`config.mk`:
```
export PLATFORM = ihp-sg13g2
export DESIGN_NAME = fetch_unit_flat
export DESIGN_NICKNAME = d
export VERILOG_FILES = /design/src/rtl/rv_pkg.sv /design/src/rtl/fetch_unit_if.sv /design/src/rtl/fetch_unit_next_pc_sel.sv /design/src/rtl/fetch_unit.sv /design/src/flat_wrapper.sv
export SDC_FILE = /design/constraint.sdc
export NUM_CORES = 1
export LEC_CHECK = 0
export ABC_CLOCK_PERIOD_IN_PS = 4600
export BUFFER_PORTS_ARGS = -buffer_cell sg13g2_buf_4
export CAP_MARGIN = 30
export CORE_ASPECT_RATIO = 1.1
export CORE_MARGIN = 17
export CORE_UTILIZATION = 53
export CTS_CLUSTER_SIZE = 4
export DETAILED_ROUTE_END_ITERATION = 6
export PLACE_DENSITY_LB_ADDON = 0.25
export SYNTH_ARGS = -nofsm -noshare
export SYNTH_HDL_FRONTEND = slang
export SYNTH_SLANG_ARGS = --single-unit
```
`constraint.sdc`:
```
create_clock -name clk -period 4.6 [get_ports clk]
set_clock_uncertainty 0.2 [all_clocks]
set_input_delay 1.38 -clock clk [delete_from_list [all_inputs] [get_ports clk]]
set_output_delay 1.38 -clock clk [all_outputs]
set_load 0.005 [all_outputs]
```
`src/rtl/rv_pkg.sv`:
```
// Shared definitions for the RV32I front end: fetch FSM states, the canonical
// NOP, the reset PC default and a word-alignment helper.
package rv_pkg;

  localparam int XLEN = 32;

  localparam logic [XLEN-1:0] RESET_PC_DEFAULT = 32'h0000_0000;
  localparam logic [XLEN-1:0] NOP_INST         = 32'h0000_0013;

  typedef enum logic [1:0] {
    S_BOOT = 2'd0,
    S_REQ  = 2'd1,
    S_WAIT = 2'd2,
    S_HOLD = 2'd3
  } fetch_state_t;

  // Clearing the low two bits also covers the JALR rule of ignoring bit 0.
  function automatic logic [XLEN-1:0] word_align(input logic [XLEN-1:0] addr);
    return addr & ~XLEN'(3);
  endfunction

endpackage

```
`src/rtl/fetch_unit_if.sv`:
```
// Instruction-memory request/response channel between the fetch stage and
// a variable-latency instruction memory.
interface fetch_unit_if;
  import rv_pkg::*;

  logic            imem_req_valid;
  logic            imem_req_ready;
  logic [XLEN-1:0] imem_req_addr;
  logic            imem_rsp_valid;
  logic [XLEN-1:0] imem_rsp_data;

  modport master (
    output imem_req_valid,
    output imem_req_addr,
    input  imem_req_ready,
    input  imem_rsp_valid,
    input  imem_rsp_data
  );

  modport slave (
    input  imem_req_valid,
    input  imem_req_addr,
    output imem_req_ready,
    output imem_rsp_valid,
    output imem_rsp_data
  );

endinterface

```
`src/rtl/fetch_unit_next_pc_sel.sv`:
```
// Combinational next-PC selection: sequential increment, aligned branch/jump
// redirect, external flush (highest priority) and the misaligned-target flag.
module next_pc_sel
  import rv_pkg::*;
(
  input  logic [XLEN-1:0] pc,
  input  logic            retire,
  input  logic            pcmux_sel,
  input  logic [XLEN-1:0] alu_out,
  input  logic            flush_valid,
  input  logic [XLEN-1:0] flush_pc,
  output logic [XLEN-1:0] pc_plus4,
  output logic [XLEN-1:0] pc_next,
  output logic            pc_load,
  output logic            misalign
);

  logic [XLEN-1:0] redirect_pc;

  assign pc_plus4    = pc + XLEN'(4);
  assign redirect_pc = word_align(alu_out);

  // A flush overrides whatever the retiring instruction asked for.
  always_comb begin
    pc_next  = pc;
    pc_load  = 1'b0;
    misalign = 1'b0;
    if (flush_valid) begin
      pc_next = word_align(flush_pc);
      pc_load = 1'b1;
    end else if (retire) begin
      pc_load  = 1'b1;
      pc_next  = pcmux_sel ? redirect_pc : pc_plus4;
      misalign = pcmux_sel & alu_out[1];
    end
  end

endmodule

```
`src/rtl/fetch_unit.sv`:
```
// RV32I fetch stage: owns the PC, keeps one request outstanding to instruction
// memory and holds the fetched instruction until downstream retires it.
module fetch_unit
  import rv_pkg::*;
#(
  parameter logic [XLEN-1:0] RESET_PC = RESET_PC_DEFAULT,
  parameter int              CNT_W    = 32
) (
  input  logic             clk,
  input  logic             rst_n,
  fetch_unit_if.master     imem,
  output logic [XLEN-1:0]  inst,
  output logic [XLEN-1:0]  pc,
  output logic [XLEN-1:0]  pc_plus4,
  output logic             inst_valid,
  input  logic             inst_ready,
  input  logic             pcmux_sel,
  input  logic [XLEN-1:0]  alu_out,
  input  logic             flush_valid,
  input  logic [XLEN-1:0]  flush_pc,
  output logic             misalign_err,
  output logic [CNT_W-1:0] retire_count
);

  fetch_state_t    state;
  fetch_state_t    state_next;
  logic            drop_pending;
  logic            drop_next;
  logic            valid_next;
  logic            inst_load;
  logic            retire;
  logic [XLEN-1:0] pc_next;
  logic            pc_load;
  logic            misalign;

  assign imem.imem_req_addr = pc;

  next_pc_sel u_next_pc_sel (
    .pc          (pc),
    .retire      (retire),
    .pcmux_sel   (pcmux_sel),
    .alu_out     (alu_out),
    .flush_valid (flush_valid),
    .flush_pc    (flush_pc),
    .pc_plus4    (pc_plus4),
    .pc_next     (pc_next),
    .pc_load     (pc_load),
    .misalign    (misalign)
  );

  always_ff @(posedge clk or negedge rst_n) begin
    if (!rst_n) begin
      state        <= S_BOOT;
      drop_pending <= 1'b0;
    end else begin
      state        <= state_next;
      drop_pending <= drop_next;
    end
  end

  // drop_pending marks an outstanding request whose response belongs to a
  // PC that a flush has since abandoned.
  always_comb begin
    state_next = state;
    drop_next  = drop_pending;
    valid_next = inst_valid;
    inst_load  = 1'b0;
    retire     = 1'b0;
    case (state)
      S_BOOT: state_next = S_REQ;
      S_REQ: begin
        if (imem.imem_req_ready) begin
          state_next = S_WAIT;
          drop_next  = flush_valid;
        end
      end
      S_WAIT: begin
        if (imem.imem_rsp_valid) begin
          drop_next = 1'b0;
          if (drop_pending || flush_valid) begin
            state_next = S_REQ;
          end else begin
            state_next = S_HOLD;
            inst_load  = 1'b1;
            valid_next = 1'b1;
          end
        end else if (flush_valid) begin
          drop_next = 1'b1;
        end
      end
      S_HOLD: begin
        if (flush_valid) begin
          state_next = S_REQ;
          valid_next = 1'b0;
        end else if (inst_ready) begin
          state_next = S_REQ;
          valid_next = 1'b0;
          retire     = 1'b1;
        end
      end
      default: state_next = S_BOOT;
    endcase
  end

  always_ff @(posedge clk or negedge rst_n) begin
    if (!rst_n) begin
      pc                  <= word_align(RESET_PC);
      inst                <= NOP_INST;
      inst_valid          <= 1'b0;
      imem.imem_req_valid <= 1'b0;
      misalign_err        <= 1'b0;
      retire_count        <= '0;
    end else begin
      if (pc_load) begin
        pc <= pc_next;
      end
      if (inst_load) begin
        inst <= imem.imem_rsp_data;
      end
      inst_valid          <= valid_next;
      imem.imem_req_valid <= (state_next == S_REQ);
      misalign_err        <= misalign;
      if (retire) begin
        retire_count <= retire_count + CNT_W'(1);
      end
    end
  end

endmodule

```
`src/flat_wrapper.sv`:
```
// flat-port wrapper written by rule: the top's interface ports become plain ports
module fetch_unit_flat import rv_pkg::*;
#(
  parameter logic [XLEN-1:0] RESET_PC = RESET_PC_DEFAULT,
  parameter int              CNT_W    = 32
)
  (clk, rst_n, inst, pc, pc_plus4, inst_valid, inst_ready, pcmux_sel, alu_out, flush_valid, flush_pc, misalign_err, retire_count, imem_imem_req_valid, imem_imem_req_addr, imem_imem_req_ready, imem_imem_rsp_valid, imem_imem_rsp_data);
  fetch_unit_if imem_i ();
  input  logic clk;
  input  logic rst_n;
  output logic [XLEN-1:0] inst;
  output logic [XLEN-1:0] pc;
  output logic [XLEN-1:0] pc_plus4;
  output logic inst_valid;
  input  logic inst_ready;
  input  logic pcmux_sel;
  input  logic [XLEN-1:0] alu_out;
  input  logic flush_valid;
  input  logic [XLEN-1:0] flush_pc;
  output logic misalign_err;
  output logic [CNT_W-1:0] retire_count;
  output wire logic [$bits(imem_i.imem_req_valid)-1:0] imem_imem_req_valid;
  output wire logic [$bits(imem_i.imem_req_addr)-1:0] imem_imem_req_addr;
  input wire logic [$bits(imem_i.imem_req_ready)-1:0] imem_imem_req_ready;
  input wire logic [$bits(imem_i.imem_rsp_valid)-1:0] imem_imem_rsp_valid;
  input wire logic [$bits(imem_i.imem_rsp_data)-1:0] imem_imem_rsp_data;
  assign imem_imem_req_valid = imem_i.imem_req_valid;
  assign imem_imem_req_addr = imem_i.imem_req_addr;
  assign imem_i.imem_req_ready = imem_imem_req_ready;
  assign imem_i.imem_rsp_valid = imem_imem_rsp_valid;
  assign imem_i.imem_rsp_data = imem_imem_rsp_data;
  fetch_unit #(.RESET_PC(RESET_PC), .CNT_W(CNT_W)) u_core (.clk(clk), .rst_n(rst_n), .imem(imem_i), .inst(inst), .pc(pc), .pc_plus4(pc_plus4), .inst_valid(inst_valid), .inst_ready(inst_ready), .pcmux_sel(pcmux_sel), .alu_out(alu_out), .flush_valid(flush_valid), .flush_pc(flush_pc), .misalign_err(misalign_err), .retire_count(retire_count));
endmodule
```
Word-level counts from Yosys, hierarchy flattened
Index checks and enable logic that the tools add are counted.
{"block": "word_totals", "out_inout_bits": 163, "inputBits": 103, "reg_bits": 102, "word_cells": 56}
{"block": "classes", "eq_ne": 9, "mux": 28, "n_bitwise": 1, "addsub": 2, "reduce_logical": 8}
{"cell": "2-to-1 mux 32 bit", "count": 3}
{"cell": "adder 32 x 1 -> 32 bit (second input constant)", "count": 1}
{"cell": "adder 32 x 3 -> 32 bit (second input constant)", "count": 1}
{"cell": "2-to-1 mux 1 bit", "count": 17}
{"cell": "2-to-1 mux 2 bit", "count": 5}
{"cell": "case mux 2 bit (4 select lines)", "count": 1}
{"cell": "!= test 2 bit (second input constant)", "count": 3}
{"cell": "!= test 3 bit (second input constant)", "count": 2}
{"cell": "nonzero test 2 bit", "count": 3}
{"cell": "== test 2 x 1 -> 1 bit (second input constant)", "count": 2}
{"cell": "== test 2 bit (second input constant)", "count": 2}
{"cell": "case mux 1 bit (2 select lines)", "count": 2}
{"cell": "AND reduction 4 bit", "count": 1}
{"cell": "AND reduction 3 bit", "count": 1}
{"cell": "logical NOT 2 bit", "count": 1}
{"cell": "AND reduction 2 bit", "count": 1}
{"cell": "AND 1 bit", "count": 1}
{"cell": "logical OR 1 bit", "count": 1}

Depth between registers and ports, before layout
Gate-level depths: netlist (run 1).
{"block": "logic_depth", "depth_word": 6, "ltp_mapped": 9, "ltp_nobuf": 5}

Hierarchy
Synthesis (run 1) repeated with hierarchy kept, for this count alone.
{"block": "unflattened", "hier_cells": 667, "hier_area_um2": 11132.3}
{"mod": "fetch_unit", "cells_per_inst": 322, "area_per_inst_um2": 7660.4, "seq_area_each_um2": 4996.9, "n_inst": 1}
{"mod": "next_pc_sel", "cells_per_inst": 345, "area_per_inst_um2": 3472.0, "seq_area_each_um2": 0.0, "n_inst": 1}

Least setup slack after synthesis (run 1)
OpenSTA, ideal clock, no wires.
{"block": "synth_path", "path_type": "reg2out", "start": "register u_core.pc[8] (netlist: u_core.imem.imem_req_addr[8])", "end": "output pc_plus4[31]", "arrival_time_ps": 1050, "path_stages_with_launch": 8, "t_required_ps": 3020, "setup_slack_ps": 1970, "path_buffers": 3, "cell_sequence": "dfrbpq_1 > buf_8 > nand4_1 > nor3_2 > buf_8 > buf_16 > nand4_1 > xnor2_1"}
{"block": "synth_between", "elab_chain_cells": 1}
{"item": "start: declaration", "line": "fetch_unit.sv:13", "rtl": "output logic [XLEN-1:0] pc,"}
{"item": "start signal: assignment", "line": "fetch_unit.sv:107", "rtl": "pc <= word_align(RESET_PC);"}
{"item": "start signal: assignment", "line": "fetch_unit.sv:115", "rtl": "pc <= pc_next;"}
{"item": "adder 32 x 3 -> 32 bit", "line": "fetch_unit_next_pc_sel.sv:20", "rtl": "assign pc_plus4 = pc + XLEN'(4);"}
{"item": "end: declaration", "line": "flat_wrapper.sv:13", "rtl": "output logic [XLEN-1:0] pc_plus4;"}
No other way between the ends.

Worst setup path in the final report (run 1)
{"block": "layout_path", "start": "register u_core.pc[4] (netlist: u_core.imem.imem_req_addr[4])", "end": "output pc_plus4[14]"}
Same word-level chain as after synthesis.

==> results of run 1 <==
-- kinds of logic after synthesis --
| family | after synthesis |
|---|---|
| other | 1 |
| buffers and inverters | 91 |
| and+or+nand+nor | 182 |
| DFF | 100 |
| AOI/OAI and AO/OA | 90 |
| muxes | 30 |
| xor gates and xnor gates | 61 |
-- flip-flops by register name, indices dropped and copies added (netlist names) --
| register | flops |
|---|---|
| u_core.inst_valid | 1 |
| u_core.inst | 32 |
| u_core.imem.imem_req_valid | 1 |
| u_core.imem.imem_req_addr | 30 |
| u_core.drop_pending | 1 |
| u_core.state | 2 |
| u_core.retire_count | 32 |
| u_core.misalign_err | 1 |
-- Yosys cell counts (5+ instances only) --
cell type / instances / area share, %
nor2_1: 16 / 1.2
o21ai_1: 10 / 0.92
a21o_1: 38 / 4.9
nand4_1: 22 / 2.4
nand2_1: 58 / 4.3
nand3_1: 47 / 4.3
a221oi_1: 6 / 0.89
buf_8: 7 / 1.7
and2_1: 8 / 0.74
buf_1: 65 / 4.8
xor2_1: 16 / 2.4
nor3_2: 5 / 0.83
xnor2_1: 45 / 6.7
and3_1: 6 / 0.78
dfrbpq_1: 100 / 50
inv_1: 12 / 0.67
a21oi_1: 33 / 3.1
and4_1: 6 / 0.89
mux2_1: 29 / 5.4
-- worst register-to-register path, delay by kind of cell, from the launching register on --
family	cells	stage delay, ns
buf+inv	3	0.60
compound gates	1	0.15
flops	1	0.25
simple gates	2	0.69
-- report_power, final --
group | internal [W] | total, W | switching (W)
logic | 0.000452 | 0.000725 | 0.000273
registers | 0.00145 | 0.00158 | 0.000129
clock network | 0.000528 | 0.000793 | 0.000265
-- metrics by stage --
step | utilization, % | cells | cell area [µm²] | total power, W
floorplan | - | 560 | 9850 | 0.00184
global placement | 73.1 | 791 | 13200 | 0.00229
detailed placement | 73.1 | 791 | 13200 | 0.00232
CTS | 77.7 | 820 | 14000 | 0.00312
global route | 77.7 | 820 | 14000 | 0.00322
finish | 77.7 | 820 | 14000 | 0.00310
-- per-layer routing --
metal | wire length (µm) | part of all wire, % | up-vias | track usage [%]
Metal1 | - | - | 2479 | -
Metal2 | 14700 | 58 | 2305 | 33.1
Metal3 | 10000 | 39 | 135 | 16.4
Metal4 | 806 | 3.2 | 0 | 0.0938
Metal5 | 0 | 0 | - | 0
-- path summary, 6_finish.rpt --
| check | startpoint | slack, ns | cells past startpoint | to |
|---|---|---|---|---|
| worst min register to register | u_core.retire_count[31] | 0.08 | 1 | u_core.retire_count[31] |
| worst min-delay path | u_core.retire_count[31] | 0.08 | 1 | u_core.retire_count[31] |
| min in group asynchronous | rst_n | 1.09 | 1 | u_core.inst[13] |
| worst max register to register | u_core.state[1] | 2.60 | 6 | u_core.imem.imem_req_addr[12] |
| max in group asynchronous | rst_n | 2.36 | 4 | u_core.state[0] |
| worst max-delay path | u_core.imem.imem_req_addr[4] | 1.06 | 6 | pc_plus4[14] |
-- layout by cell type, fill, tap and decap left out, drive strengths merged --
cell and n:
a21o 38, a21oi 33, a221oi 6, a22oi 3
and2 8, and3 6, and4 7, buf 327
dfrbpq 100, inv 24, mux2 30, nand2 58
nand2b 2, nand3 47, nand3b 1, nand4 22
nor2 16, nor2b 2, nor3 9, nor4 3
o21ai 10, or4 1, tielo 6, xnor2 45
xor2 16
-- area by class of cell --
class,instances,area share (%)
clock inverters,12,0.466
multi-input cells,363,29.2
inverters,12,0.466
flip-flops and latches,100,34.9
clock buffers,17,5.34
repair buffers,310,29.3
tie cells,6,0.311
==> results.md, run 1 <==
- Worst Hold Class: flop to flop
- Synth Warn #: 1
- Die height: 177 µm
- Gate Count Post-Synth: 555
- Most used cell, CP: nand4_1
- Endpoints failing setup: 0
- Vias per cell: 6.00
- Starting density of the core: 54.3%
- Tcrit/Tclk final: 76.9%
- Routed WL per cell: 31.2 µm
- Distinct cell type count after synthesis: 32
- Fillers: 717
- Drt pass-1 iters: 5
- Tap Count: 0
- Static Leak: 392 nW
- Crit-path leading delay family: simple AND/OR/NAND/NOR gates
- Sequential share of the synthesized area: 49.9%
- Final wirelength: 25.6 mm
- Post-route DRC: 0
- Clk slew on worst S/H paths: 0.03 ns
- Failing checks: max-fanout violations
- Vias in the first global route: 5093
- Peak supply drop: 16.7 mV
- Ordered list of cells on the worst path: nand4_1 -> nor3_2 -> buf_1 -> nand4_1 -> xnor2_1 -> buf_4
- Clock Latency Late Sink: 0.29 ns
- CP Data Arrival Time: 1.96 ns
- Fin crit period: 3.54 ns
- Multi-input combinational cell area: 4090 µm²
- Synthesized flop and latch total: 100
- Row count: 37
- Slew at the pin closest to its max-slew limit: 0.539 ns
- Post-synthesis compound-gate area fraction: 10.1%
- Port buffer count: 256
- Vias: 4919
- Multiplexer area fraction after synthesis: 5.57%
- PostCTS Resize Cnt: 0
- Hold Buf Count CTS: 0
- Core box area: 18100 µm²
- Req. time, crit path: 3.02 ns
- Max Fanout on Critical Path: 8
- DP Wirelength: 21.0 mm
- Gpl congestion: 0.616
- Final hold viol count: 0
- RSZ-0062 raised after global routing: false
- Worst hold slack: 0.0815 ns
- ANT cells: 0
- Setup Buffers After CTS: 0
- Global route overflow: 0
- Fmax: 0.283 GHz
- Total negative setup slack: 0 ns
- Post-synth top flop: dfrbpq_1
- Die width: 164 µm
- Synthesized area per cell: 17.7 µm²
- Gr usage total: 11.9%
- Critical path's slowest cell: nand4_1
- WS Path Type: flop to primary output
- I/O pins: 266
- Clock root buffer: buf_8
- CTS Buffer Depth: 2
- CP bufs+invs: 2
- Initial antenna violation count: 0
- TritonCTS clock tree: done
- Largest stage delay, worst path: 0.40 ns
- Global-route wire length before repair: 38.6 mm
- CTS Buf Count: 17
- DIE AREA: 28900 µm²
- Mapped Area: 9810 µm²
- Setup WS pre-CTS: 1.37 ns
- Final-stage net count: 913
- Final setup margin: 1.06 ns
- H-tree depth: 4
- Max_slew headroom: 78.5%
- Max-fanout violation count: 1
- Share of post-route cells with drive strength above 1: 34.1%
- DR iter-0 viols: 281
- Slew Viols, Final: 0
- Main combinational cell family by area after synthesis: simple AND/OR/NAND/NOR gates
- XOR/XNOR Fraction of Synth Area: 9.02%
- Detail Route Antenna Nets: 0
- Simple logic cell fraction of the synthesized area: 17.0%
- Status: complete, but fails checks
- Worst setup EP type: primary output
- Largest net degree at the start of global routing: 17
- Pwr Density: 221 nW/µm²
- Max-cap violations: 0
- Clock sink count: 100
- Area grow syn2layout: 42.9%
- Register Area: 4900 µm²
- Setup crit start kind: flop
Note: power is estimated with default switching activity, not from simulation.
==> inputs of run 2 (changes only) <==
--- a/config.mk
+++ b/config.mk
@@ -5,12 +5,12 @@
 export SDC_FILE = /design/constraint.sdc
 export NUM_CORES = 1
 export LEC_CHECK = 0
-export ABC_CLOCK_PERIOD_IN_PS = 4600
+export ABC_CLOCK_PERIOD_IN_PS = 3580
 export BUFFER_PORTS_ARGS = -buffer_cell sg13g2_buf_4
 export CAP_MARGIN = 30
 export CORE_ASPECT_RATIO = 1.1
 export CORE_MARGIN = 17
-export CORE_UTILIZATION = 53
+export CORE_UTILIZATION = 49
 export CTS_CLUSTER_SIZE = 4
 export DETAILED_ROUTE_END_ITERATION = 6
 export PLACE_DENSITY_LB_ADDON = 0.25
==> constraint.sdc (replaced) <==
create_clock -name clk -period 3.58 [get_ports clk]
set_clock_uncertainty 0.2 [all_clocks]
set_input_delay 1.074 -clock clk [delete_from_list [all_inputs] [get_ports clk]]
set_output_delay 1.074 -clock clk [all_outputs]
set_load 0.005 [all_outputs]
==> run 2 against run 1 <==
The flow still finishes with violations (max-fanout violations); clock power up 29%; sequential share of layout area about the same; critical path depth up 1; flip-flop and latch count unchanged; setup slack worse by 0.67 ns; worst hold slack better by 0.0062 ns; routed wire length down 1.9%; first-iteration DRC count up 11%; power up 28%; final cell count up 0.24%; core utilization down 4.9 points; critical endpoint is now pc_plus4[20]; largest cell class unchanged.
==> results.md, run 2 (synthesized netlist as in run 1, its figures left out) <==
- Final hold viol count: 0 (unchanged)
- TritonCTS clock tree: done
- Failing checks: max-fanout violations
- Port buffer count: 256 (unchanged)
- DR WL Metal4: 640 µm (-21%)
- DR WL Metal3: 10.2 mm (+1.6%)
- DP Wirelength: 20.8 mm (-1.3%)
- Hold Path Stages: 1 (unchanged)
- RSZ-0062 raised after global routing: false
- Peak supply drop: 2.31 mV (-86%)
- Status: complete, but fails checks
- Wl on Metal2: 14.3 mm (-3.3%)
- Final-stage net count: 915 (+0.22%)
- Static Leak: 469 nW (+20%)
- Worst hold slack: 0.0877 ns (+0.00622 ns)
- Fillers: 810 (+13%)
- Gpl congestion: 0.620 (+0.63%)
- Global-route wire length before repair: 38.1 mm (-1.4%)
- Post-route DRC: 0 (unchanged)
- Share of post-route cells with drive strength above 1: 34.3% (+0.16 points)
- Max_slew headroom: 77.3% (-1.2 points)
- Clk slew on worst S/H paths: 0.03 ns (about the same)
- Clock sink count: 100 (unchanged)
- Clock root buffer: buf_8
- Setup Buffers After CTS: 0 (unchanged)
- CTS Buf Count: 17 (unchanged)
- Routed WL per cell: 30.5 µm (-2.1%)
- Largest net degree at the start of global routing: 17 (unchanged)
- DIE AREA: 30800 µm² (+6.5%)
- Most common cell after layout, fill and taps aside: buf_4
- Max-cap violations: 0 (unchanged)
- WS Path Type: flop to primary output
- Worst Hold Class: flop to flop
- Placed Area: 13200 µm² (+0.14%)
- Worst r2r path cells: 7 (+1)
- Total negative setup slack: 0 ns (unchanged)
- Detail Route Antenna Nets: 0 (unchanged)
- Pwr Density: 283 nW/µm² (+28%)
- I/O pins: 266 (unchanged)
- Slew Viols, Final: 0 (unchanged)
- Area grow syn2layout: 43.1%
- Vias: 4850 (-1.4%)
- Clock Latency Late Sink: 0.29 ns (about the same)
- Tap Count: 0 (unchanged)
- Starting density of the core: 50.8% (-3.5 points)
- Die width: 169 µm (+3.2%)
- CTS Buffer Depth: 2 (unchanged)
- Row count: 38 (+2.7%)
- Top Metal Used: Metal4
- Worst setup EP type: primary output
- Req. time, crit path: 2.31 ns (-0.71 ns)
- Register Area: 4900 µm² (unchanged)
- Core box area: 19300 µm² (+6.9%)
- Multi-input combinational cell area: 4090 µm² (unchanged)
- Gr usage total: 11.0% (-0.92 points)
- Critical path's slowest cell: nand4_1
- H-tree depth: 4 (unchanged)
- Commonest cells after routing, fill and taps aside: 256 x buf_4, 100 x dfrbpq_1, 58 x nand2_1, 54 x buf_1, 47 x nand3_1
- Fmax: 0.313 GHz
- Setup crit start kind: flop
- DR iter-0 viols: 311 (+11%)
- Global route overflow: 0 (unchanged)
- Drt pass-1 iters: 4 (-1)
- Vias in the first global route: 5103 (+0.20%)
- Tcrit/Tclk final: 89.1%
- Vias per cell: 5.90 (-1.6%)
- Fin crit period: 3.19 ns
- Max Fanout on Critical Path: 8 (unchanged)
- Die height: 182 µm (+3.2%)
- Initial antenna violation count: 0 (unchanged)
- ANT cells: 0 (unchanged)
- PostCTS Resize Cnt: 0 (unchanged)
- Final instance area: 14000 µm² (+0.13%)
- Largest stage delay, worst path: 0.30 ns (-0.10 ns)
- Core Util, Final: 72.7% (-4.9 points)
- Max-fanout violation count: 1 (unchanged)
- Slew at the pin closest to its max-slew limit: 0.568 ns (+0.0290 ns)
- Tot Pwr: 0.00397 W (+28%)
- Endpoints failing setup: 0 (unchanged)
- Ordered list of cells on the worst path: nand4_1 -> nor3_2 -> buf_1 -> buf_1 -> nand4_1 -> xnor2_1 -> buf_4
- Final wirelength: 25.1 mm (-1.9%)
- CP Data Arrival Time: 1.92 ns (-0.04 ns)
- Hold Buf Count CTS: 0 (unchanged)
==> run 2: final timing paths <==
check | endpoint | slack [ns] | startpoint
max | pc_plus4[20] | 0.39 | u_core.imem.imem_req_addr[6]
min | u_core.retire_count[25] | 0.09 | u_core.retire_count[25]
max reg2reg | u_core.imem.imem_req_addr[23] | 1.64 | u_core.imem.imem_req_addr[6]
min reg2reg | u_core.retire_count[25] | 0.09 | u_core.retire_count[25]
max in group asynchronous | u_core.retire_count[21] | 1.68 | rst_n
min in group asynchronous | u_core.inst[24] | 0.79 | rst_n
==> run 2: layout make-up <==
cell class | count | share of cell area, %
multi-input cells | 363 | 29.2
repair buffers | 312 | 29.4
inverters | 12 | 0.465
flip-flops and latches | 100 | 34.9
clock buffers | 17 | 5.34
clock inverters | 12 | 0.465
tie cells | 6 | 0.310
==> run 2: per-layer routing <==
metal,up-vias,track usage [%]
Metal2,2270,29.8
Metal4,0,0.132
Metal3,109,15.7
Metal5,-,0
Metal1,2471,-
==> run 2: report_power, final <==
part           internal (W)  switching [W]  total (W)
Combinational      0.000582       0.000340   0.000922
Clock              0.000678       0.000340    0.00102
Sequential          0.00187       0.000161    0.00203
Total               0.00313       0.000841    0.00397
==> run 2: through the flow <==
step / setup WS (ns) / instances
final: 0.389 / 822
after global routing: 0.218 / 822
after floorplan: 1.26 / 560
after CTS: 0.384 / 822
after detailed placement: 0.713 / 793
after global placement: 0.736 / 793
==> run 2: worst max-delay path, delay by kind of cell, from the launching register on <==
family	cells	cell delay, ns
simple gates	3	0.69
buf+inv	3	0.51
flops	1	0.28
xor+xnor	1	0.14
==> inputs of run 3 (changes only) <==
--- a/config.mk
+++ b/config.mk
@@ -5,12 +5,13 @@
 export SDC_FILE = /design/constraint.sdc
 export NUM_CORES = 1
 export LEC_CHECK = 0
+export ABC_AREA = 1
 export ABC_CLOCK_PERIOD_IN_PS = 3580
 export BUFFER_PORTS_ARGS = -buffer_cell sg13g2_buf_4
 export CAP_MARGIN = 30
 export CORE_ASPECT_RATIO = 1.1
 export CORE_MARGIN = 17
-export CORE_UTILIZATION = 49
+export CORE_UTILIZATION = 48
 export CTS_CLUSTER_SIZE = 4
 export DETAILED_ROUTE_END_ITERATION = 6
 export PLACE_DENSITY_LB_ADDON = 0.25
==> run 3 against run 2 <==
The run ends with max-fanout violations, negative setup slack unresolved; critical path depth up 10; power is 1.1% higher; combinational power increased by 2.9%; sequential power about the same; clock power is essentially flat; largest power group unchanged; worst hold slack got worse by 0.0054 ns; synthesized cell count decreased by 7.4%; sequential share of layout area up 0.88 points; flip-flop and latch count stayed put; first-iteration DRC count is 28% lower; final cell count increased by 0.97%.
==> results.md, run 3 <==
- CP Data Arrival Time: 2.40 ns (+0.48 ns)
- Synthesized flop and latch total: 100 (unchanged)
- Vias per cell: 5.47 (-7.2%)
- GR Metal4 Demand/Resource: 0.249% (+0.12 points)
- Main area contributors after synthesis: dfrbpq_1 55%, nand2_1 6.6%, mux2_1 6.1%, xnor2_1 4.4%, buf_1 4.2%
- CTS Buffer Depth: 2 (unchanged)
- Clock sink count: 100 (unchanged)
- DR iter-0 viols: 223 (-28%)
- Final-stage net count: 923 (+0.87%)
- DIE AREA: 29000 µm² (-6.0%)
- Peak supply drop: 5.96 mV (+160%)
- Top-area cell type share of the netlist area: 55.1% (+5.2 points)
- Share of post-route cells with drive strength above 1: 35.9% (+1.6 points)
- Metal2 Use GR: 28.1% (-1.8 points)
- Gpl congestion: 0.614 (-0.89%)
- Starting density of the core: 49.3% (-1.6 points)
- Max-cap violations: 0 (unchanged)
- Area grow syn2layout: 54.2%
- Final wirelength: 23.8 mm (-4.9%)
- Failing checks: max-fanout violations, negative setup slack
- Status: complete, but fails checks
- Synthesized area per cell: 17.3 µm² (-2.1%)
- Setup crit start kind: flop
- Max Fanout on Critical Path: 5 (-3)
- Fin crit period: 3.67 ns (+0.481 ns)
- Endpoints failing setup: 4 (+4)
- Worst setup EP type: primary output
- Initial antenna violation count: 0 (unchanged)
- Vias in the first global route: 4749 (-6.9%)
- Placed Area: 12600 µm² (-4.9%)
- ANT cells: 0 (unchanged)
- Static Leak: 407 nW (-13%)
- Synth Warn #: 1 (unchanged)
- CTS Buf Count: 17 (unchanged)
- TritonCTS clock tree: done
- Count leader, synth: dfrbpq_1
- Worst Hold Class: flop to flop
- I/O pins: 266 (unchanged)
- Req. time, crit path: 2.31 ns (about the same)
- Fmax: 0.272 GHz (-13%)
- Global route overflow: 0 (unchanged)
- Final setup margin: -0.0922 ns (-0.481 ns)
- Largest net degree at the start of global routing: 17 (unchanged)
- Core Util, Final: 75.9% (+3.2 points)
- Commonest cells post-synth: 100 x dfrbpq_1, 81 x nand2_1, 52 x buf_1
- Clock Latency Late Sink: 0.30 ns (about the same)
- Port buffer count: 256 (unchanged)
- Detail Route Antenna Nets: 0 (unchanged)
- Drt pass-1 iters: 4 (unchanged)
- Clock root buffer: buf_8
- Slew at the pin closest to its max-slew limit: 0.364 ns (-0.204 ns)
- Die height: 177 µm (-3.1%)
- Gr usage total: 11.1% (+0.099 points)
- Core box area: 18100 µm² (-6.5%)
- Vias: 4543 (-6.3%)
- Most common cell after layout, fill and taps aside: buf_4
- Post-route DRC: 0 (unchanged)
- Tcrit/Tclk final: 103% (+13 points)
- Final instance area: 13700 µm² (-2.3%)
- RSZ-0062 raised after global routing: true
- H-tree depth: 4 (unchanged)
- Post-synth top flop: dfrbpq_1
- Global-route wire length before repair: 35.5 mm (-6.7%)
- Post-synth top area cell: dfrbpq_1
- Max_slew headroom: 85.5% (+8.1 points)
- Sequential share of the synthesized area: 55.1% (+5.2 points)
- Worst hold slack: 0.0823 ns (-0.00541 ns)
- Die width: 164 µm (-3.0%)
- Commonest cells after routing, fill and taps aside: 256 x buf_4, 96 x dfrbpq_1, 78 x nand2_1, 73 x buf_1, 57 x inv_1
- Setup WS pre-CTS: -0.142 ns (-0.855 ns)
- Distinct cell type count after synthesis: 25 (-22%)
- Slew Viols, Final: 0 (unchanged)
- Gate Count Post-Synth: 514 (-7.4%)
- Tot Pwr: 0.00401 W (+1.1%)
- Metal3 Use GR: 17.2% (+1.5 points)
- Grt peak-use layer: Metal2
- DP Wirelength: 19.0 mm (-8.3%)
- Max-fanout violation count: 1 (unchanged)
- Pwr Density: 293 nW/µm² (+3.5%)
- Hold Buf Count CTS: 0 (unchanged)
- Mapped Area: 8890 µm² (-9.4%)
- Clk slew on worst S/H paths: 0.03 ns (about the same)
- Routed WL per cell: 28.7 µm (-5.8%)
- Tap Count: 0 (unchanged)
- Final hold viol count: 0 (unchanged)
- Row count: 37 (-2.6%)
- WS Path Type: flop to primary output
run 3: cell count changes after synthesis, sizes merged, moves of 7 or more:
cell	previous run	this run
and4	7	0
nand4	22	12
inv	12	46
xnor2	45	27
nand3	47	29
nor2b	2	20
nand2	58	82
a21o	38	0
buf	79	54
a22oi	3	20
a21oi	33	9
o21ai	10	17
run 3: critical path, stage by stage (launching register included):
cell and delay, ns:
dfrbpq_2 0.19, nand3_1 0.11, nor3_2 0.11, nand4_1 0.12, buf_2 0.12, nor3_2 0.09
nand4_1 0.16, nor3_2 0.12, nand4_1 0.11, buf_2 0.11, nor3_2 0.08, nand4_1 0.16
nor3_2 0.13, buf_8 0.11, nand3_1 0.15, nand2_2 0.06, and2_1 0.09, buf_4 0.08
run 3: final cells by class:
cell class,count,area [µm²]
Multi-Input combinational cell,313,3360
Tie cell,6,43.5
Inverter,46,252
Fill cell,754,4340
Clock inverter,12,65.3
Timing Repair Buffer,336,4340
Sequential cell,100,4910
Clock buffer,17,749
run 3: routing by layer:
metal / routed length (µm) / up-vias
Metal2: 12400 / 2074
Metal4: 621 / 0
Metal3: 10800 / 116
Metal1: - / 2353
Metal5: 0 / -
run 3: logic make-up after synthesis:
family / Yosys count / synth area share, %
mux: 30 / 6.12
flops: 100 / 55.1
buf+inv: 100 / 7.43
simple gates: 182 / 17.2
xor+xnor: 49 / 8.00
other cells: 1 / 0.0816
compound gates: 52 / 6.07
run 3: final timing paths:
| path | start | to | slack, ns | cells after the start |
|---|---|---|---|---|
| max | u_core.imem.imem_req_addr[4] | pc_plus4[31] | -0.09 | 17 |
| min | u_core.retire_count[31] | u_core.retire_count[31] | 0.08 | 1 |
| max reg2reg | u_core.state[0] | u_core.retire_count[21] | 0.73 | 20 |
| min reg2reg | u_core.retire_count[31] | u_core.retire_count[31] | 0.08 | 1 |
| max in group asynchronous | rst_n | u_core.imem.imem_req_addr[29] | 1.69 | 4 |
| min in group asynchronous | rst_n | u_core.misalign_err | 0.94 | 2 |
run 3: metrics by stage:
stage | TNS, ns | std cells
after floorplan | -0.0179 | 519
after global placement | 0 | 768
after detailed placement | -0.400 | 768
final | -0.262 | 830
after CTS | -0.461 | 829
after global routing | -1.64 | 830
run 3: timing repair:
| item | CTS | global route |
|---|---|---|
| resized for setup | 5 | 10 |
| pin swaps | 5 | 6 |
| setup buffers | 32 | 5 |
| endpoints found under the setup margin | 8 | 16 |
run 3: report_power, final:
group	switching, W	internal (W)	total [W]
Sequential	0.000147	0.00190	0.00205
Combinational	0.000346	0.000603	0.000949
Clock	0.000339	0.000679	0.00102
